$ cat config.mk
export PLATFORM = asap7
export DESIGN_NAME = ps_bigreg_assembler_flat
export DESIGN_NICKNAME = d
export VERILOG_FILES = /design/src/rtl/ps_bigreg_assembler_pkg.sv /design/src/rtl/ps_bigreg_assembler_if.sv /design/src/rtl/ps_bigreg_assembler_fresh_clear_sweeper.sv /design/src/rtl/ps_bigreg_assembler.sv /design/src/flat_wrapper.sv
export SDC_FILE = /design/constraint.sdc
export NUM_CORES = 1
export LEC_CHECK = 0
export BUFFER_PORTS_ARGS = -buffer_cell BUFx3_ASAP7_75t_R
export CORE_MARGIN = 0.5
export CORE_UTILIZATION = 60
export CORNER = BC
export DETAILED_ROUTE_END_ITERATION = 12
export HOLD_SLACK_MARGIN = 10.0
export PLACE_DENSITY_LB_ADDON = 0.12
export SETUP_SLACK_MARGIN = 5.0
export SLEW_MARGIN = 5
export SYNTH_ARGS = -nofsm -noshare
export SYNTH_HDL_FRONTEND = slang
export SYNTH_HIERARCHICAL = 1
export SYNTH_MINIMUM_KEEP_SIZE = 0
export SYNTH_SLANG_ARGS = --single-unit
export TNS_END_PERCENT = 5
$ cat constraint.sdc
# times in ps, capacitances in fF
create_clock -name clk -period 1755 [get_ports clk]
set_clock_uncertainty 5 [all_clocks]
set_input_delay 263.25 -clock clk [delete_from_list [all_inputs] [get_ports clk]]
set_output_delay 263.25 -clock clk [all_outputs]
set_load 5 [all_outputs]
$ cat src/rtl/ps_bigreg_assembler_pkg.sv
// ps_bigreg_assembler_pkg: shared widths and FSM encoding for the PS_BIGREG assemblers.
package ps_bigreg_assembler_pkg;
   localparam int WD_BUS_WIDTH = 32;
   typedef logic [1:0] bigreg_state_t;
   localparam bigreg_state_t BR_IDLE = 2'd0;
   localparam bigreg_state_t BR_HOLD = 2'd1;
   localparam bigreg_state_t BR_SWEEP = 2'd2;
endpackage

$ cat src/rtl/ps_bigreg_assembler_if.sv
// ps_bigreg_assembler_if: mem-map write side, committed output handshake and fresh-bit clear bus.
interface ps_bigreg_assembler_if #(
   parameter int SAMPLES = 16,
   parameter int ID_W = 8,
   parameter int WORD_W = 16
);
   import ps_bigreg_assembler_pkg::*;
   logic wr_en;
   logic [ID_W-1:0] wr_id;
   logic [WD_BUS_WIDTH-1:0] wr_data;
   logic [SAMPLES*WORD_W-1:0] out_data;
   logic out_valid;
   logic out_ready;
   logic out_partial;
   logic clr_en;
   logic [ID_W-1:0] clr_id;
   logic busy;
   modport master (
      output wr_en, wr_id, wr_data, out_ready,
      input out_data, out_valid, out_partial, clr_en, clr_id, busy
   );
   modport slave (
      input wr_en, wr_id, wr_data, out_ready,
      output out_data, out_valid, out_partial, clr_en, clr_id, busy
   );
endinterface

$ cat src/rtl/ps_bigreg_assembler_fresh_clear_sweeper.sv
// fresh_clear_sweeper: after start, strobes clr_id = BASE_ID..BASE_ID+COUNT-1 one per cycle.
module fresh_clear_sweeper #(
   parameter int ID_W = 8,
   parameter logic [ID_W-1:0] BASE_ID = '0,
   parameter int COUNT = 17
) (
   input logic clk,
   input logic rst,
   input logic start,
   output logic clr_en,
   output logic [ID_W-1:0] clr_id,
   output logic done
);
   localparam int CW = $clog2(COUNT + 1);
   logic [CW-1:0] idx;
   logic active;
   always_ff @(posedge clk or posedge rst)
      if (rst) begin
         active <= 1'b0;
         idx <= '0;
      end else if (start) begin
         active <= 1'b1;
         idx <= '0;
      end else if (done) begin
         active <= 1'b0;
         idx <= '0;
      end else if (active)
         idx <= idx + CW'(1);
   assign done = active && idx == CW'(COUNT - 1);
   assign clr_en = active;
   assign clr_id = BASE_ID + ID_W'(idx);
endmodule

$ cat src/rtl/ps_bigreg_assembler.sv
// ps_bigreg_assembler: stages SAMPLES mem-map words, commits them on the VALID id write,
// then sweeps the fresh bits of BASE_ID..BASE_ID+SAMPLES clear.
module ps_bigreg_assembler
   import ps_bigreg_assembler_pkg::*;
#(
   parameter int BASE_ID = 1,
   parameter int SAMPLES = 16,
   parameter int ID_W = 8,
   parameter int WORD_W = 16
) (
   input logic clk,
   input logic rst,
   ps_bigreg_assembler_if.slave bus
);
   localparam int IW = SAMPLES > 1 ? $clog2(SAMPLES) : 1;
   localparam logic [ID_W-1:0] BASE = ID_W'(BASE_ID);
   localparam logic [ID_W-1:0] VALID = ID_W'(BASE_ID + SAMPLES);
   bigreg_state_t state;
   logic [SAMPLES*WORD_W-1:0] staging, out_data;
   logic [SAMPLES-1:0] word_mask, mask_next;
   logic [ID_W-1:0] off;
   logic [IW-1:0] slot;
   logic stage_wr, req, pending, out_valid, out_partial, start, done, commit, unused_wr_data;
   assign off = bus.wr_id - BASE;
   assign slot = off[IW-1:0];
   assign stage_wr = bus.wr_en && off < ID_W'(SAMPLES);
   assign req = bus.wr_en && bus.wr_id == VALID;
   assign start = state == BR_HOLD && out_valid && bus.out_ready;
   // a request queued during HOLD/SWEEP, or one landing on the last sweep cycle, recommits at once
   assign commit = (req && state == BR_IDLE) || (done && (pending || req));
   assign unused_wr_data = ^bus.wr_data;
   always_comb mask_next = (commit ? '0 : word_mask) | (stage_wr ? SAMPLES'(1) << slot : '0);
   always_ff @(posedge clk or posedge rst)
      if (rst) begin
         state <= BR_IDLE;
         staging <= '0;
         out_data <= '0;
         word_mask <= '0;
         pending <= 1'b0;
         out_valid <= 1'b0;
         out_partial <= 1'b0;
      end else begin
         word_mask <= mask_next;
         if (stage_wr) staging[slot*WORD_W +: WORD_W] <= bus.wr_data[WORD_W-1:0];
         pending <= !commit && (pending || (req && state != BR_IDLE));
         if (commit) begin
            out_data <= staging;
            out_partial <= ~&word_mask;
            out_valid <= 1'b1;
            state <= BR_HOLD;
         end else if (start) begin
            out_valid <= 1'b0;
            state <= BR_SWEEP;
         end else if (done)
            state <= BR_IDLE;
      end
   fresh_clear_sweeper #(.ID_W(ID_W), .BASE_ID(BASE), .COUNT(SAMPLES + 1)) u_sweep (
      .clk(clk),
      .rst(rst),
      .start(start),
      .clr_en(bus.clr_en),
      .clr_id(bus.clr_id),
      .done(done)
   );
   assign bus.out_data = out_data;
   assign bus.out_valid = out_valid;
   assign bus.out_partial = out_partial;
   assign bus.busy = state != BR_IDLE;
endmodule

$ cat src/flat_wrapper.sv
// flat-port wrapper written by rule: the top's interface ports become plain ports
module ps_bigreg_assembler_flat import ps_bigreg_assembler_pkg::*;
#(
   parameter int BASE_ID = 1,
   parameter int SAMPLES = 16,
   parameter int ID_W = 8,
   parameter int WORD_W = 16
)
  (clk, rst, bus_wr_en, bus_wr_id, bus_wr_data, bus_out_ready, bus_out_data, bus_out_valid, bus_out_partial, bus_clr_en, bus_clr_id, bus_busy);
  ps_bigreg_assembler_if #(.SAMPLES(SAMPLES), .ID_W(ID_W), .WORD_W(WORD_W)) bus_i ();
  input logic clk;
  input logic rst;
  input wire logic [$bits(bus_i.wr_en)-1:0] bus_wr_en;
  input wire logic [$bits(bus_i.wr_id)-1:0] bus_wr_id;
  input wire logic [$bits(bus_i.wr_data)-1:0] bus_wr_data;
  input wire logic [$bits(bus_i.out_ready)-1:0] bus_out_ready;
  output wire logic [$bits(bus_i.out_data)-1:0] bus_out_data;
  output wire logic [$bits(bus_i.out_valid)-1:0] bus_out_valid;
  output wire logic [$bits(bus_i.out_partial)-1:0] bus_out_partial;
  output wire logic [$bits(bus_i.clr_en)-1:0] bus_clr_en;
  output wire logic [$bits(bus_i.clr_id)-1:0] bus_clr_id;
  output wire logic [$bits(bus_i.busy)-1:0] bus_busy;
  assign bus_i.wr_en = bus_wr_en;
  assign bus_i.wr_id = bus_wr_id;
  assign bus_i.wr_data = bus_wr_data;
  assign bus_i.out_ready = bus_out_ready;
  assign bus_out_data = bus_i.out_data;
  assign bus_out_valid = bus_i.out_valid;
  assign bus_out_partial = bus_i.out_partial;
  assign bus_clr_en = bus_i.clr_en;
  assign bus_clr_id = bus_i.clr_id;
  assign bus_busy = bus_i.busy;
  ps_bigreg_assembler #(.BASE_ID(BASE_ID), .SAMPLES(SAMPLES), .ID_W(ID_W), .WORD_W(WORD_W)) u_core (.clk(clk), .rst(rst), .bus(bus_i));
endmodule
==> metrics, run 1 <==
Tightest Hold Check Type=flip-flop to flip-flop; Yosys top cell area share=0.590; Syn Inst Count=2,200; Final Util=0.701; grt ovf=0; worst-path cell chain=BUFx3 -> NOR2x1 -> AND4x1 -> AO32x2 -> NAND2x2 -> BUFx3 -> BUFx6f -> AOI21x1; slew margin rel.=-0.0142; Yosys top cell by area=DFFASRHQNx1; Async S/R FF share, synth=1.00; Core Region=570 um^2; n_diodes=0; maximum VDD drop=1110 uV; DRT Wirelength=7.51 mm; Most Frequent Cell on Critical Path=BUFx3; post-detail-place hpwl=4.72 mm; synthesized area=346 um^2; Initial DRT Pass Iterations=6; routability cong.=0.569; Synth top cells by count=DFFASRHQNx1 (539), INVx1 (320), AND3x1 (272), OA21x2 (226), AOI21x1 (221); Critical Path End Type=flip-flop; final worst path period share=0.452; PortBufs=293; P_leak=246 nW; Layout fillers=2,937; violated checks=max-slew violations; critical path class=input pin to flip-flop; TritonCTS Buffers=27; first-pass GRT wire length=11.5 mm; Max Freq=1260 MHz; # IOs=312; final setup violation count=0; RSZ-0062 raised after global routing=false; antenna-violating nets left=0; Worst EP required=1809 ps; initial core utilization=0.608; H-tree levels=1; cts hold-fix bufs=0; Slew @ Worst Pin=325 ps; WL M4=1.07 mm; Rows=88; DR top layer=M5; r2r setup slk=1059 ps; cell area after layout=399 um^2; Total GRT Usage=0.144; total die area=626 um^2; Pins Over Slew Limit=8; M3 WL=3.72 mm; Total Power=0.929 mW; CTS root buf=BUFx8; CTS tree=done; synthesis-to-layout area growth=15.3%; most common cell in the netlist=DFFASRHQNx1; share of cells above drive strength 1=0.213; TNS Setup=0 ps; pwr/cell area=2330 nW/um^2; Synth Area per Inst=0.157 um^2; DR WL/cell=2.43 um; sequential fraction of the synthesis area=0.590; Die X=25.0 um; Vias=23.4k; status=finished, violations left; post-CTS setup buffers=0; Post-DP Area=388 um^2; drt first-iter violations=641; largest net degree at the start of global routing=145; PostCTS Resize Cnt=0; Crit Path Max Fanout=93; Final min period=794 ps; vias per cell=7.56; #FFs+latches synth=539; max capacitance violation total=0; CP Launch Type=input pin; number of global-route vias before repair=20.7k; Synth area leaders=DFFASRHQNx1 (59%), AOI21x1 (7.4%), AND3x1 (6.9%); CTS clk-pin slew, worst paths=15 ps; residual DRC count=0; synth warn=34; WL M2=2.57 mm; slowest stage delay, CP=122 ps; die height=25.0 um; Top FF cell, synth=DFFASRHQNx1; fin nets=2,942; Netlist cell types=33; Final Hold Viols=0; CP max-delay cell=NAND2x2; clock latency on the worst-skew pair=77 ps; CTS max path bufs=3; arrival time worst endpoint=847 ps; Sink Count=539
==> report_power, final <==
part	switching, mW	internal (mW)	total, mW
sequential	0.0184	0.411	0.429
clock	0.156	0.179	0.335
combinational	0.112	0.0527	0.164
==> cell usage in the layout, fill, tap and decap left out, types with 2 or more instances in the layout <==
master,instances
BUFx16f,24
DFFASRHQNx1,539
INVx3,4
OR3x1,17
TIEHIx1,539
BUFx3,302
XNOR2x2,4
BUFx6f,7
AND2x2,21
TIELOx1,2
AOI21x1,221
OA21x2,226
BUFx2,4
NAND2x1,188
OAI21x1,19
NOR2x1,34
AO21x1,118
OR4x1,10
AND3x1,272
BUFx8,9
AND4x1,8
AND5x1,4
INVx1,319
BUFx12,7
XOR2x2,4
OR5x1,3
==> flip-flops by register name, summed over array words and instances, names as in the netlist, 2 cells and up <==
name and flops:
u_core/u_sweep/idx 5, u_core/staging 256, u_core/bus.out_data 256, u_core/word_mask 16, u_core/state 2
==> cell type report <==
| type | count | area, um^2 | share of cell area |
|---|---|---|---|
| inverters | 321 | 14.1 | 0.0353 |
| multi-input cells | 1159 | 113 | 0.283 |
| well taps | 176 | 5.13 | 0.0129 |
| flip-flops and latches | 539 | 204 | 0.512 |
| tie cells | 541 | 23.7 | 0.0593 |
| clock buffers | 44 | 11.2 | 0.0280 |
| repair buffers | 309 | 27.4 | 0.0687 |
| clock inverters | 3 | 0.219 | 0.000548 |
==> through the flow <==
| step | hold slack [ps] | std cells | setup slack [ps] |
|---|---|---|---|
| 3_5_place_dp | 33.1 | 3045 | 973 |
| 4_1_cts | 33.2 | 3092 | 1049 |
| 5_1_grt | 34.1 | 3092 | 1004 |
| 2_1_floorplan | 30.9 | 2738 | 460 |
| 6_report | 33.2 | 3092 | 961 |
| 3_3_place_gp | 32.5 | 3045 | 981 |
==> cell families (layout without fill, tap and decap cells) <==
logic type / after synthesis / in the layout / synth area share
AO/OA/AOI/OAI: 587 / 587 / 0.178
XOR/XNOR: 8 / 8 / 0.00371
AND/OR/NAND/NOR: 564 / 564 / 0.145
flip-flops: 539 / 539 / 0.590
other: 3 / 541 / 0.000379
buffers and inverters: 499 / 677 / 0.0826
==> path summary, 6_finish.rpt <==
check | endpoint | start | cells after the start
min in group asynchronous | u_core/u_sweep/idx[1] | rst | 2
max in group asynchronous | u_core/bus.out_data[125] | rst | 4
max | u_core/bus.out_data[105] | bus_wr_id[2] | 8
min | u_core/word_mask[15] | u_core/word_mask[15] | 1
max reg2reg | u_core/bus.out_data[86] | u_core/u_sweep/idx[4] | 9
min reg2reg | u_core/word_mask[15] | u_core/word_mask[15] | 1
==> per-layer routing <==
layer  GRT usage  vias up
M4        0.0324      184
M1             -     7909
M2         0.369    13200
M3         0.293     2110
M7             0        -
M5        0.0204        0
M6             0        0
==> worst max-delay path: cells and delay by family <==
kind | cells | cell delay [ps]
compound gates | 2 | 92
buf+inv | 3 | 153
simple gates | 3 | 165
No activity file was read; power rests on OpenSTA's default activity.
==> inputs of run 2 (changes only) <==
--- a/config.mk
+++ b/config.mk
@@ -7,7 +7,7 @@
 export LEC_CHECK = 0
 export BUFFER_PORTS_ARGS = -buffer_cell BUFx3_ASAP7_75t_R
 export CORE_MARGIN = 0.5
-export CORE_UTILIZATION = 60
+export CORE_UTILIZATION = 59
 export CORNER = BC
 export DETAILED_ROUTE_END_ITERATION = 12
 export HOLD_SLACK_MARGIN = 10.0
==> constraint.sdc (replaced) <==
# times in ps, capacitances in fF
create_clock -name clk -period 780 [get_ports clk]
set_clock_uncertainty 5 [all_clocks]
set_input_delay 117 -clock clk [delete_from_list [all_inputs] [get_ports clk]]
set_output_delay 117 -clock clk [all_outputs]
set_load 5 [all_outputs]
==> run 2 against run 1 <==
  * The flow still finishes with violations (max-slew violations)
  * Combinational power grew 130%
  * Count of clock-buffer cells in the layout shrank 5
  * Clock power grew 120%
  * Global-route usage shrank 0.51 points
  * Wire length is essentially flat
  * Register-to-register slack lost 710 ps
  * Cell count grew 0.13%
  * Via count shrank 0.33%
  * Worst setup slack lost 610 ps
  * Sequential cell count is the same
  * Worst hold slack lost 0.25 ps
  * Critical path type is now flip-flop to flip-flop
==> metrics, run 2 (same netlist as run 1, synthesis figures left out) <==
cts hold-fix bufs=0 (unchanged); delay-heaviest family, CP=simple AND/OR/NAND/NOR gates (unchanged); # IOs=312 (unchanged); fin nets=2,943 (was 2,942); slew margin rel.=-0.135 (was -0.0142); setup ws final=349 ps (was 961 ps); Slew @ Worst Pin=363 ps (was 325 ps); CP bufs+invs=2 (was 3); critical path class=flip-flop to flip-flop (was input pin to flip-flop); first-pass GRT wire length=11.5 mm (about the same); CTS max path bufs=3 (unchanged); final worst path period share=0.552; vias per cell=7.52 (was 7.56); Final Hold Viols=0 (unchanged); post-detail-place hpwl=4.67 mm (was 4.72 mm); WHS Path Cells=1 (unchanged); CTS root buf=BUFx8 (unchanged); most frequent cells in the layout=DFFASRHQNx1 (539), TIEHIx1 (539), INVx1 (319) (unchanged); RSZ-0062 raised after global routing=false (unchanged); final setup violation count=0 (unchanged); residual DRC count=0 (unchanged); H-tree levels=1 (unchanged); DR WL/cell=2.42 um (was 2.43 um); Crit Path Max Fanout=63 (was 93); r2r setup slk=349 ps (was 1059 ps); slowest stage delay, CP=107 ps (was 122 ps); CTS tree=done (unchanged); Total Power=2.07 mW (was 0.929 mW); largest net degree at the start of global routing=166 (was 145); Pins Over Slew Limit=82 (was 8); max capacitance violation total=0 (unchanged); antenna-violating nets left=0 (unchanged); PostCTS Resize Cnt=0 (unchanged); TNS Setup=0 ps (unchanged); drt first-iter violations=693 (was 641); Worst R2R Start=u_core/u_sweep/idx[0] (was u_core/u_sweep/idx[4]); CP max-delay cell=NAND2x2 (unchanged); clock latency on the worst-skew pair=78 ps (was 77 ps); number of global-route vias before repair=20.4k (was 20.7k); die height=25.2 um (was 25.0 um); worst-path cell chain=AND4x1 -> NAND3x1 -> INVx1 -> AO32x2 -> NAND2x2 -> BUFx6f -> AOI21x1 (was BUFx3 -> NOR2x1 -> AND4x1 -> AO32x2 -> NAND2x2 -> BUFx3 -> BUFx6f -> AOI21x1); pwr/cell area=5190 nW/um^2 (was 2330 nW/um^2); Rows=89 (was 88); Sink Count=539 (unchanged); Tightest Hold Check Type=flip-flop to flip-flop (unchanged); share of cells above drive strength 1=0.214 (was 0.213); P_leak=246 nW (about the same); maximum VDD drop=3450 uV (was 1110 uV); synthesis-to-layout area growth=15.4% (was 15.3%); initial core utilization=0.597 (was 0.608); FF-to-FF End=u_core/bus.out_data[107] (was u_core/bus.out_data[86]); arrival time worst endpoint=489 ps (was 847 ps); Hold Path Origin=u_core/word_mask[5] (was u_core/word_mask[15]); post-CTS setup buffers=0 (unchanged); worst min-delay path endpoint=u_core/word_mask[5] (was u_core/word_mask[15]); violated checks=max-slew violations (unchanged); cell count of the worst reg-to-reg path=7 (was 9); DRT Wirelength=7.50 mm (was 7.51 mm); TritonCTS Buffers=27 (unchanged); routability cong.=0.575 (was 0.569); Die X=25.2 um (was 25.0 um); Max Freq=2320 MHz; top flop regs=u_core/bus.out_data: 256 flops, u_core/staging: 256 flops, u_core/word_mask: 16 flops (unchanged); Post-Place Cells=3,048 (was 3,045); non-filler instance count after layout=3,096 (was 3,092); CTS clk-pin slew, worst paths=19 ps (was 15 ps); status=finished, violations left (unchanged); Total GRT Usage=0.139 (was 0.144); post-placement setup slack=324 ps (was 973 ps); Final Util=0.688 (was 0.701); Vias=23.3k (was 23.4k); PortBufs=293 (unchanged); Critical Path End Type=flip-flop (unchanged); Layout fillers=2,975 (was 2,937); CP Launch Type=flip-flop (was input pin); n_diodes=0 (unchanged); Final min period=431 ps; grt ovf=0 (unchanged); Worst EP required=838 ps (was 1809 ps); Core Region=580 um^2 (was 570 um^2); total die area=636 um^2 (was 626 um^2); Initial DRT Pass Iterations=4 (was 6)
## run 2: worst register-to-register path, delay by kind of cell (launching register included)
kind / cells / stage delay, ps
DFF: 1 / 66
buffers and inverters: 2 / 79
AOI/OAI and AO/OA: 2 / 110
and+or+nand+nor: 3 / 156
## run 2: per-layer routing
layer | wire [um] | vias to the layer above | global-route usage
M5 | 154 | 0 | 0.0205
M7 | 0 | - | 0
M4 | 1040 | 211 | 0.0401
M1 | - | 7912 | -
M2 | 2590 | 13100 | 0.355
M6 | 0 | 0 | 0
M3 | 3710 | 2020 | 0.276
## run 2: cell type report
class / instances / area [um^2] / area share
tap: 178 / 5.19 / 0.0130
timing repair buffer: 310 / 27.7 / 0.0694
tie: 541 / 23.7 / 0.0593
sequential: 539 / 204 / 0.512
inverter: 321 / 14.1 / 0.0354
multi-input combinational: 1159 / 113 / 0.283
clock inverter: 9 / 0.977 / 0.00245
clock buffer: 39 / 10.2 / 0.0255
## run 2: stage by stage
step	cell area (um^2)	hold slack, ps
after floorplan	370	30.9
after global placement	388	32.5
after detailed placement	388	32.8
after CTS	399	32.9
after global routing	399	33.7
final	399	32.9
## run 2: worst max-delay path by stage
stage | start | end | slack, ps | cells after the start
final | u_core/u_sweep/idx[0] | u_core/bus.out_data[107] | 349 | 7
after global routing | u_core/u_sweep/clr_en | u_core/bus.out_data[102] | 340 | 8
after CTS | u_core/u_sweep/idx[4] | u_core/bus.out_data[101] | 361 | 9
after detailed placement | bus_wr_id[2] | u_core/bus.out_data[101] | 324 | 7
after global placement | bus_wr_id[2] | u_core/bus.out_data[103] | 324 | 7
after floorplan | rst | u_core/bus.out_data[0] | 147 | 1
## run 2: power by group
part	leakage (nW)	internal (mW)	switching, mW
Sequential	67.2	0.925	0.0412
Combinational	168	0.119	0.252
Clock	10.6	0.373	0.362
Total	246	1.42	0.654
==> inputs of run 3 (changes only) <==
--- a/config.mk
+++ b/config.mk
@@ -7,7 +7,7 @@
 export LEC_CHECK = 0
 export BUFFER_PORTS_ARGS = -buffer_cell BUFx3_ASAP7_75t_R
 export CORE_MARGIN = 0.5
-export CORE_UTILIZATION = 59
+export CORE_UTILIZATION = 53
 export CORNER = BC
 export DETAILED_ROUTE_END_ITERATION = 12
 export HOLD_SLACK_MARGIN = 10.0
==> constraint.sdc (replaced) <==
# times in ps, capacitances in fF
create_clock -name clk -period 367 [get_ports clk]
set_clock_uncertainty 5 [all_clocks]
set_input_delay 55.05 -clock clk [delete_from_list [all_inputs] [get_ports clk]]
set_output_delay 55.05 -clock clk [all_outputs]
set_load 5 [all_outputs]
==> run 3 against run 2 <==
  * The run now ends clean
  * Global-route usage down 0.74 points
  * Critical path type unchanged
  * Sequential share of layout area down 0.94 points
  * Die area up 11%
  * Largest power group unchanged
  * Critical endpoint is now u_core/bus.out_data[131]
==> metrics, run 3 (same netlist as run 1, synthesis figures left out) <==
share of cells above drive strength 1=0.229 (was 0.214); P_leak=253 nW (was 246 nW); RSZ-0062 raised after global routing=false (unchanged); register area=204 um^2 (unchanged); residual DRC count=0 (unchanged); CP max-delay cell=DFFASRHQNx1 (was NAND2x2); area occupied by multi-input gates=113 um^2 (unchanged); CTS clk-pin slew, worst paths=16 ps (was 19 ps); Tightest Hold Check Type=input pin to flip-flop (was flip-flop to flip-flop); CP Launch Type=flip-flop (unchanged); most frequent cells in the layout=DFFASRHQNx1 (539), TIEHIx1 (539), BUFx3 (326) (was DFFASRHQNx1 (539), TIEHIx1 (539), INVx1 (319)); setup ws final=19.6 ps (was 349 ps); CP bufs+invs=3 (was 2); top flop regs=u_core/bus.out_data: 256 flops, u_core/staging: 256 flops, u_core/word_mask: 16 flops (unchanged); status=completed (was finished, violations left); Worst EP required=419 ps (was 838 ps); routability cong.=0.561 (was 0.575); critical path class=flip-flop to flip-flop (unchanged); Total GRT Usage=0.132 (was 0.139); largest net degree at the start of global routing=88 (was 166); pwr/cell area=11,000 nW/um^2 (was 5190 nW/um^2); delay-heaviest family, CP=simple AND/OR/NAND/NOR gates (unchanged); Initial DRT Pass Iterations=4 (unchanged); Slew @ Worst Pin=166 ps (was 363 ps); final setup violation count=0 (unchanged); drt first-iter violations=559 (was 693); n_diodes=0 (unchanged); Layout fillers=3,386 (was 2,975); CTS max path bufs=3 (unchanged); PostCTS Resize Cnt=0 (unchanged); CTS root buf=BUFx8 (unchanged); slew margin rel.=0.480 (was -0.135); DRT Wirelength=7.83 mm (was 7.50 mm); Vias=23.5k (was 23.3k); Pins Over Slew Limit=0 (was 82); number of global-route vias before repair=20.8k (was 20.4k); max capacitance violation total=0 (unchanged); synthesis-to-layout area growth=17.5% (was 15.4%); total die area=705 um^2 (was 636 um^2); Die X=26.6 um (was 25.2 um); PortBufs=293 (unchanged); worst-path cell chain=AND4x1 -> NAND3x1 -> INVx1 -> AO21x2 -> BUFx6f -> BUFx6f -> AND3x1 -> AOI21x1 (was AND4x1 -> NAND3x1 -> INVx1 -> AO32x2 -> NAND2x2 -> BUFx6f -> AOI21x1); Max Freq=2880 MHz (was 2320 MHz); Most Frequent Cell on Critical Path=BUFx6f; post-placement setup slack=64.1 ps (was 324 ps); die height=26.6 um (was 25.2 um); post-detail-place hpwl=5.06 mm (was 4.67 mm); Crit Path Max Fanout=68 (was 63); M3 WL=3.88 mm (was 3.71 mm); fin nets=3,001 (was 2,943); Final min period=347 ps (was 431 ps); # IOs=312 (unchanged); maximum VDD drop=6210 uV (was 3450 uV); WL M2=2.86 mm (was 2.59 mm); TritonCTS Buffers=28 (was 27); slowest stage delay, CP=65 ps (was 107 ps); H-tree levels=1 (unchanged); arrival time worst endpoint=399 ps (was 489 ps); Rows=94 (was 89); Final Hold Viols=0 (unchanged); antenna-violating nets left=0 (unchanged); TNS Setup=0 ps (unchanged); initial core utilization=0.535 (was 0.597); WL M4=944 um (was 1.04 mm); Core Region=647 um^2 (was 580 um^2); vias per cell=7.32 (was 7.52); Sink Count=539 (unchanged); Critical Path End Type=flip-flop (unchanged); final worst path period share=0.947 (was 0.552); DR WL/cell=2.44 um (was 2.42 um); Final Util=0.629 (was 0.688); grt ovf=0 (unchanged); clock latency on the worst-skew pair=78 ps (about the same); CTS tree=done (unchanged); first-pass GRT wire length=11.9 mm (was 11.5 mm)
run 3: changes by cell type in the layout (fill, tap and decap cells not counted), moves of 2 or more:
cell,before,now
BUFx3,300,326
INVx4,1,5
INVx3,5,2
BUFx16f,24,26
BUFx2,3,26
BUFx6f,10,17
run 3: area by class of cell:
| type | instances | area share |
|---|---|---|
| inverters | 321 | 0.0349 |
| clock inverters | 9 | 0.00254 |
| well taps | 236 | 0.0169 |
| repair buffers | 367 | 0.0805 |
| multi-input cells | 1159 | 0.278 |
| clock buffers | 40 | 0.0266 |
| tie cells | 541 | 0.0582 |
| flip-flops and latches | 539 | 0.502 |
run 3: worst register-to-register path, stage delays in order (launching register included):
cell	delay, ps
DFFASRHQNx1	65
AND4x1	26
NAND3x1	19
INVx1	22
AO21x2	36
BUFx6f	27
BUFx6f	30
AND3x1	85
AOI21x1	10
run 3: repair_timing:
item	CTS	global route
endpoints found under the hold margin	224	0
setup buffers	0	0
setup endpoints to repair	0	0
hold buffers	24	0
run 3: path summary, 6_finish.rpt:
check / startpoint / end / slack (ps) / cells past startpoint
max: u_core/u_sweep/idx[0] / u_core/bus.out_data[131] / 20 / 8
min: bus_wr_data[13] / u_core/staging[205] / 17 / 3
max reg2reg: u_core/u_sweep/idx[0] / u_core/bus.out_data[131] / 20 / 8
min reg2reg: u_core/word_mask[0] / u_core/word_mask[0] / 33 / 1
max in group asynchronous: rst / u_core/bus.out_data[25] / 191 / 6
min in group asynchronous: rst / u_core/u_sweep/idx[0] / 23 / 5
run 3: metal layers:
layer / part of all wire / vias up / GRT usage
M7: 0 / - / 0
M6: 0 / 0 / 0
M5: 0.018 / 0 / 0.0161
M4: 0.12 / 204 / 0.0333
M3: 0.50 / 1791 / 0.266
M2: 0.37 / 13500 / 0.336
M1: - / 8028 / -
run 3: report_power, final:
group	switching (mW)	internal, mW	leakage, nW
sequential	0.0873	1.96	67.2
combinational	0.545	0.276	174
clock	0.775	0.847	11.3
total	1.41	3.08	253
run 3: metrics by stage:
step	cells	instance area, um^2	hold WS [ps]	power [mW]
2_1_floorplan	2738	370	30.9	2.80
3_3_place_gp	3139	393	32.4	2.89
3_5_place_dp	3139	393	33.4	2.90
4_1_cts	3212	407	10.9	4.49
5_1_grt	3212	407	10.5	4.59
6_report	3212	407	16.5	4.49
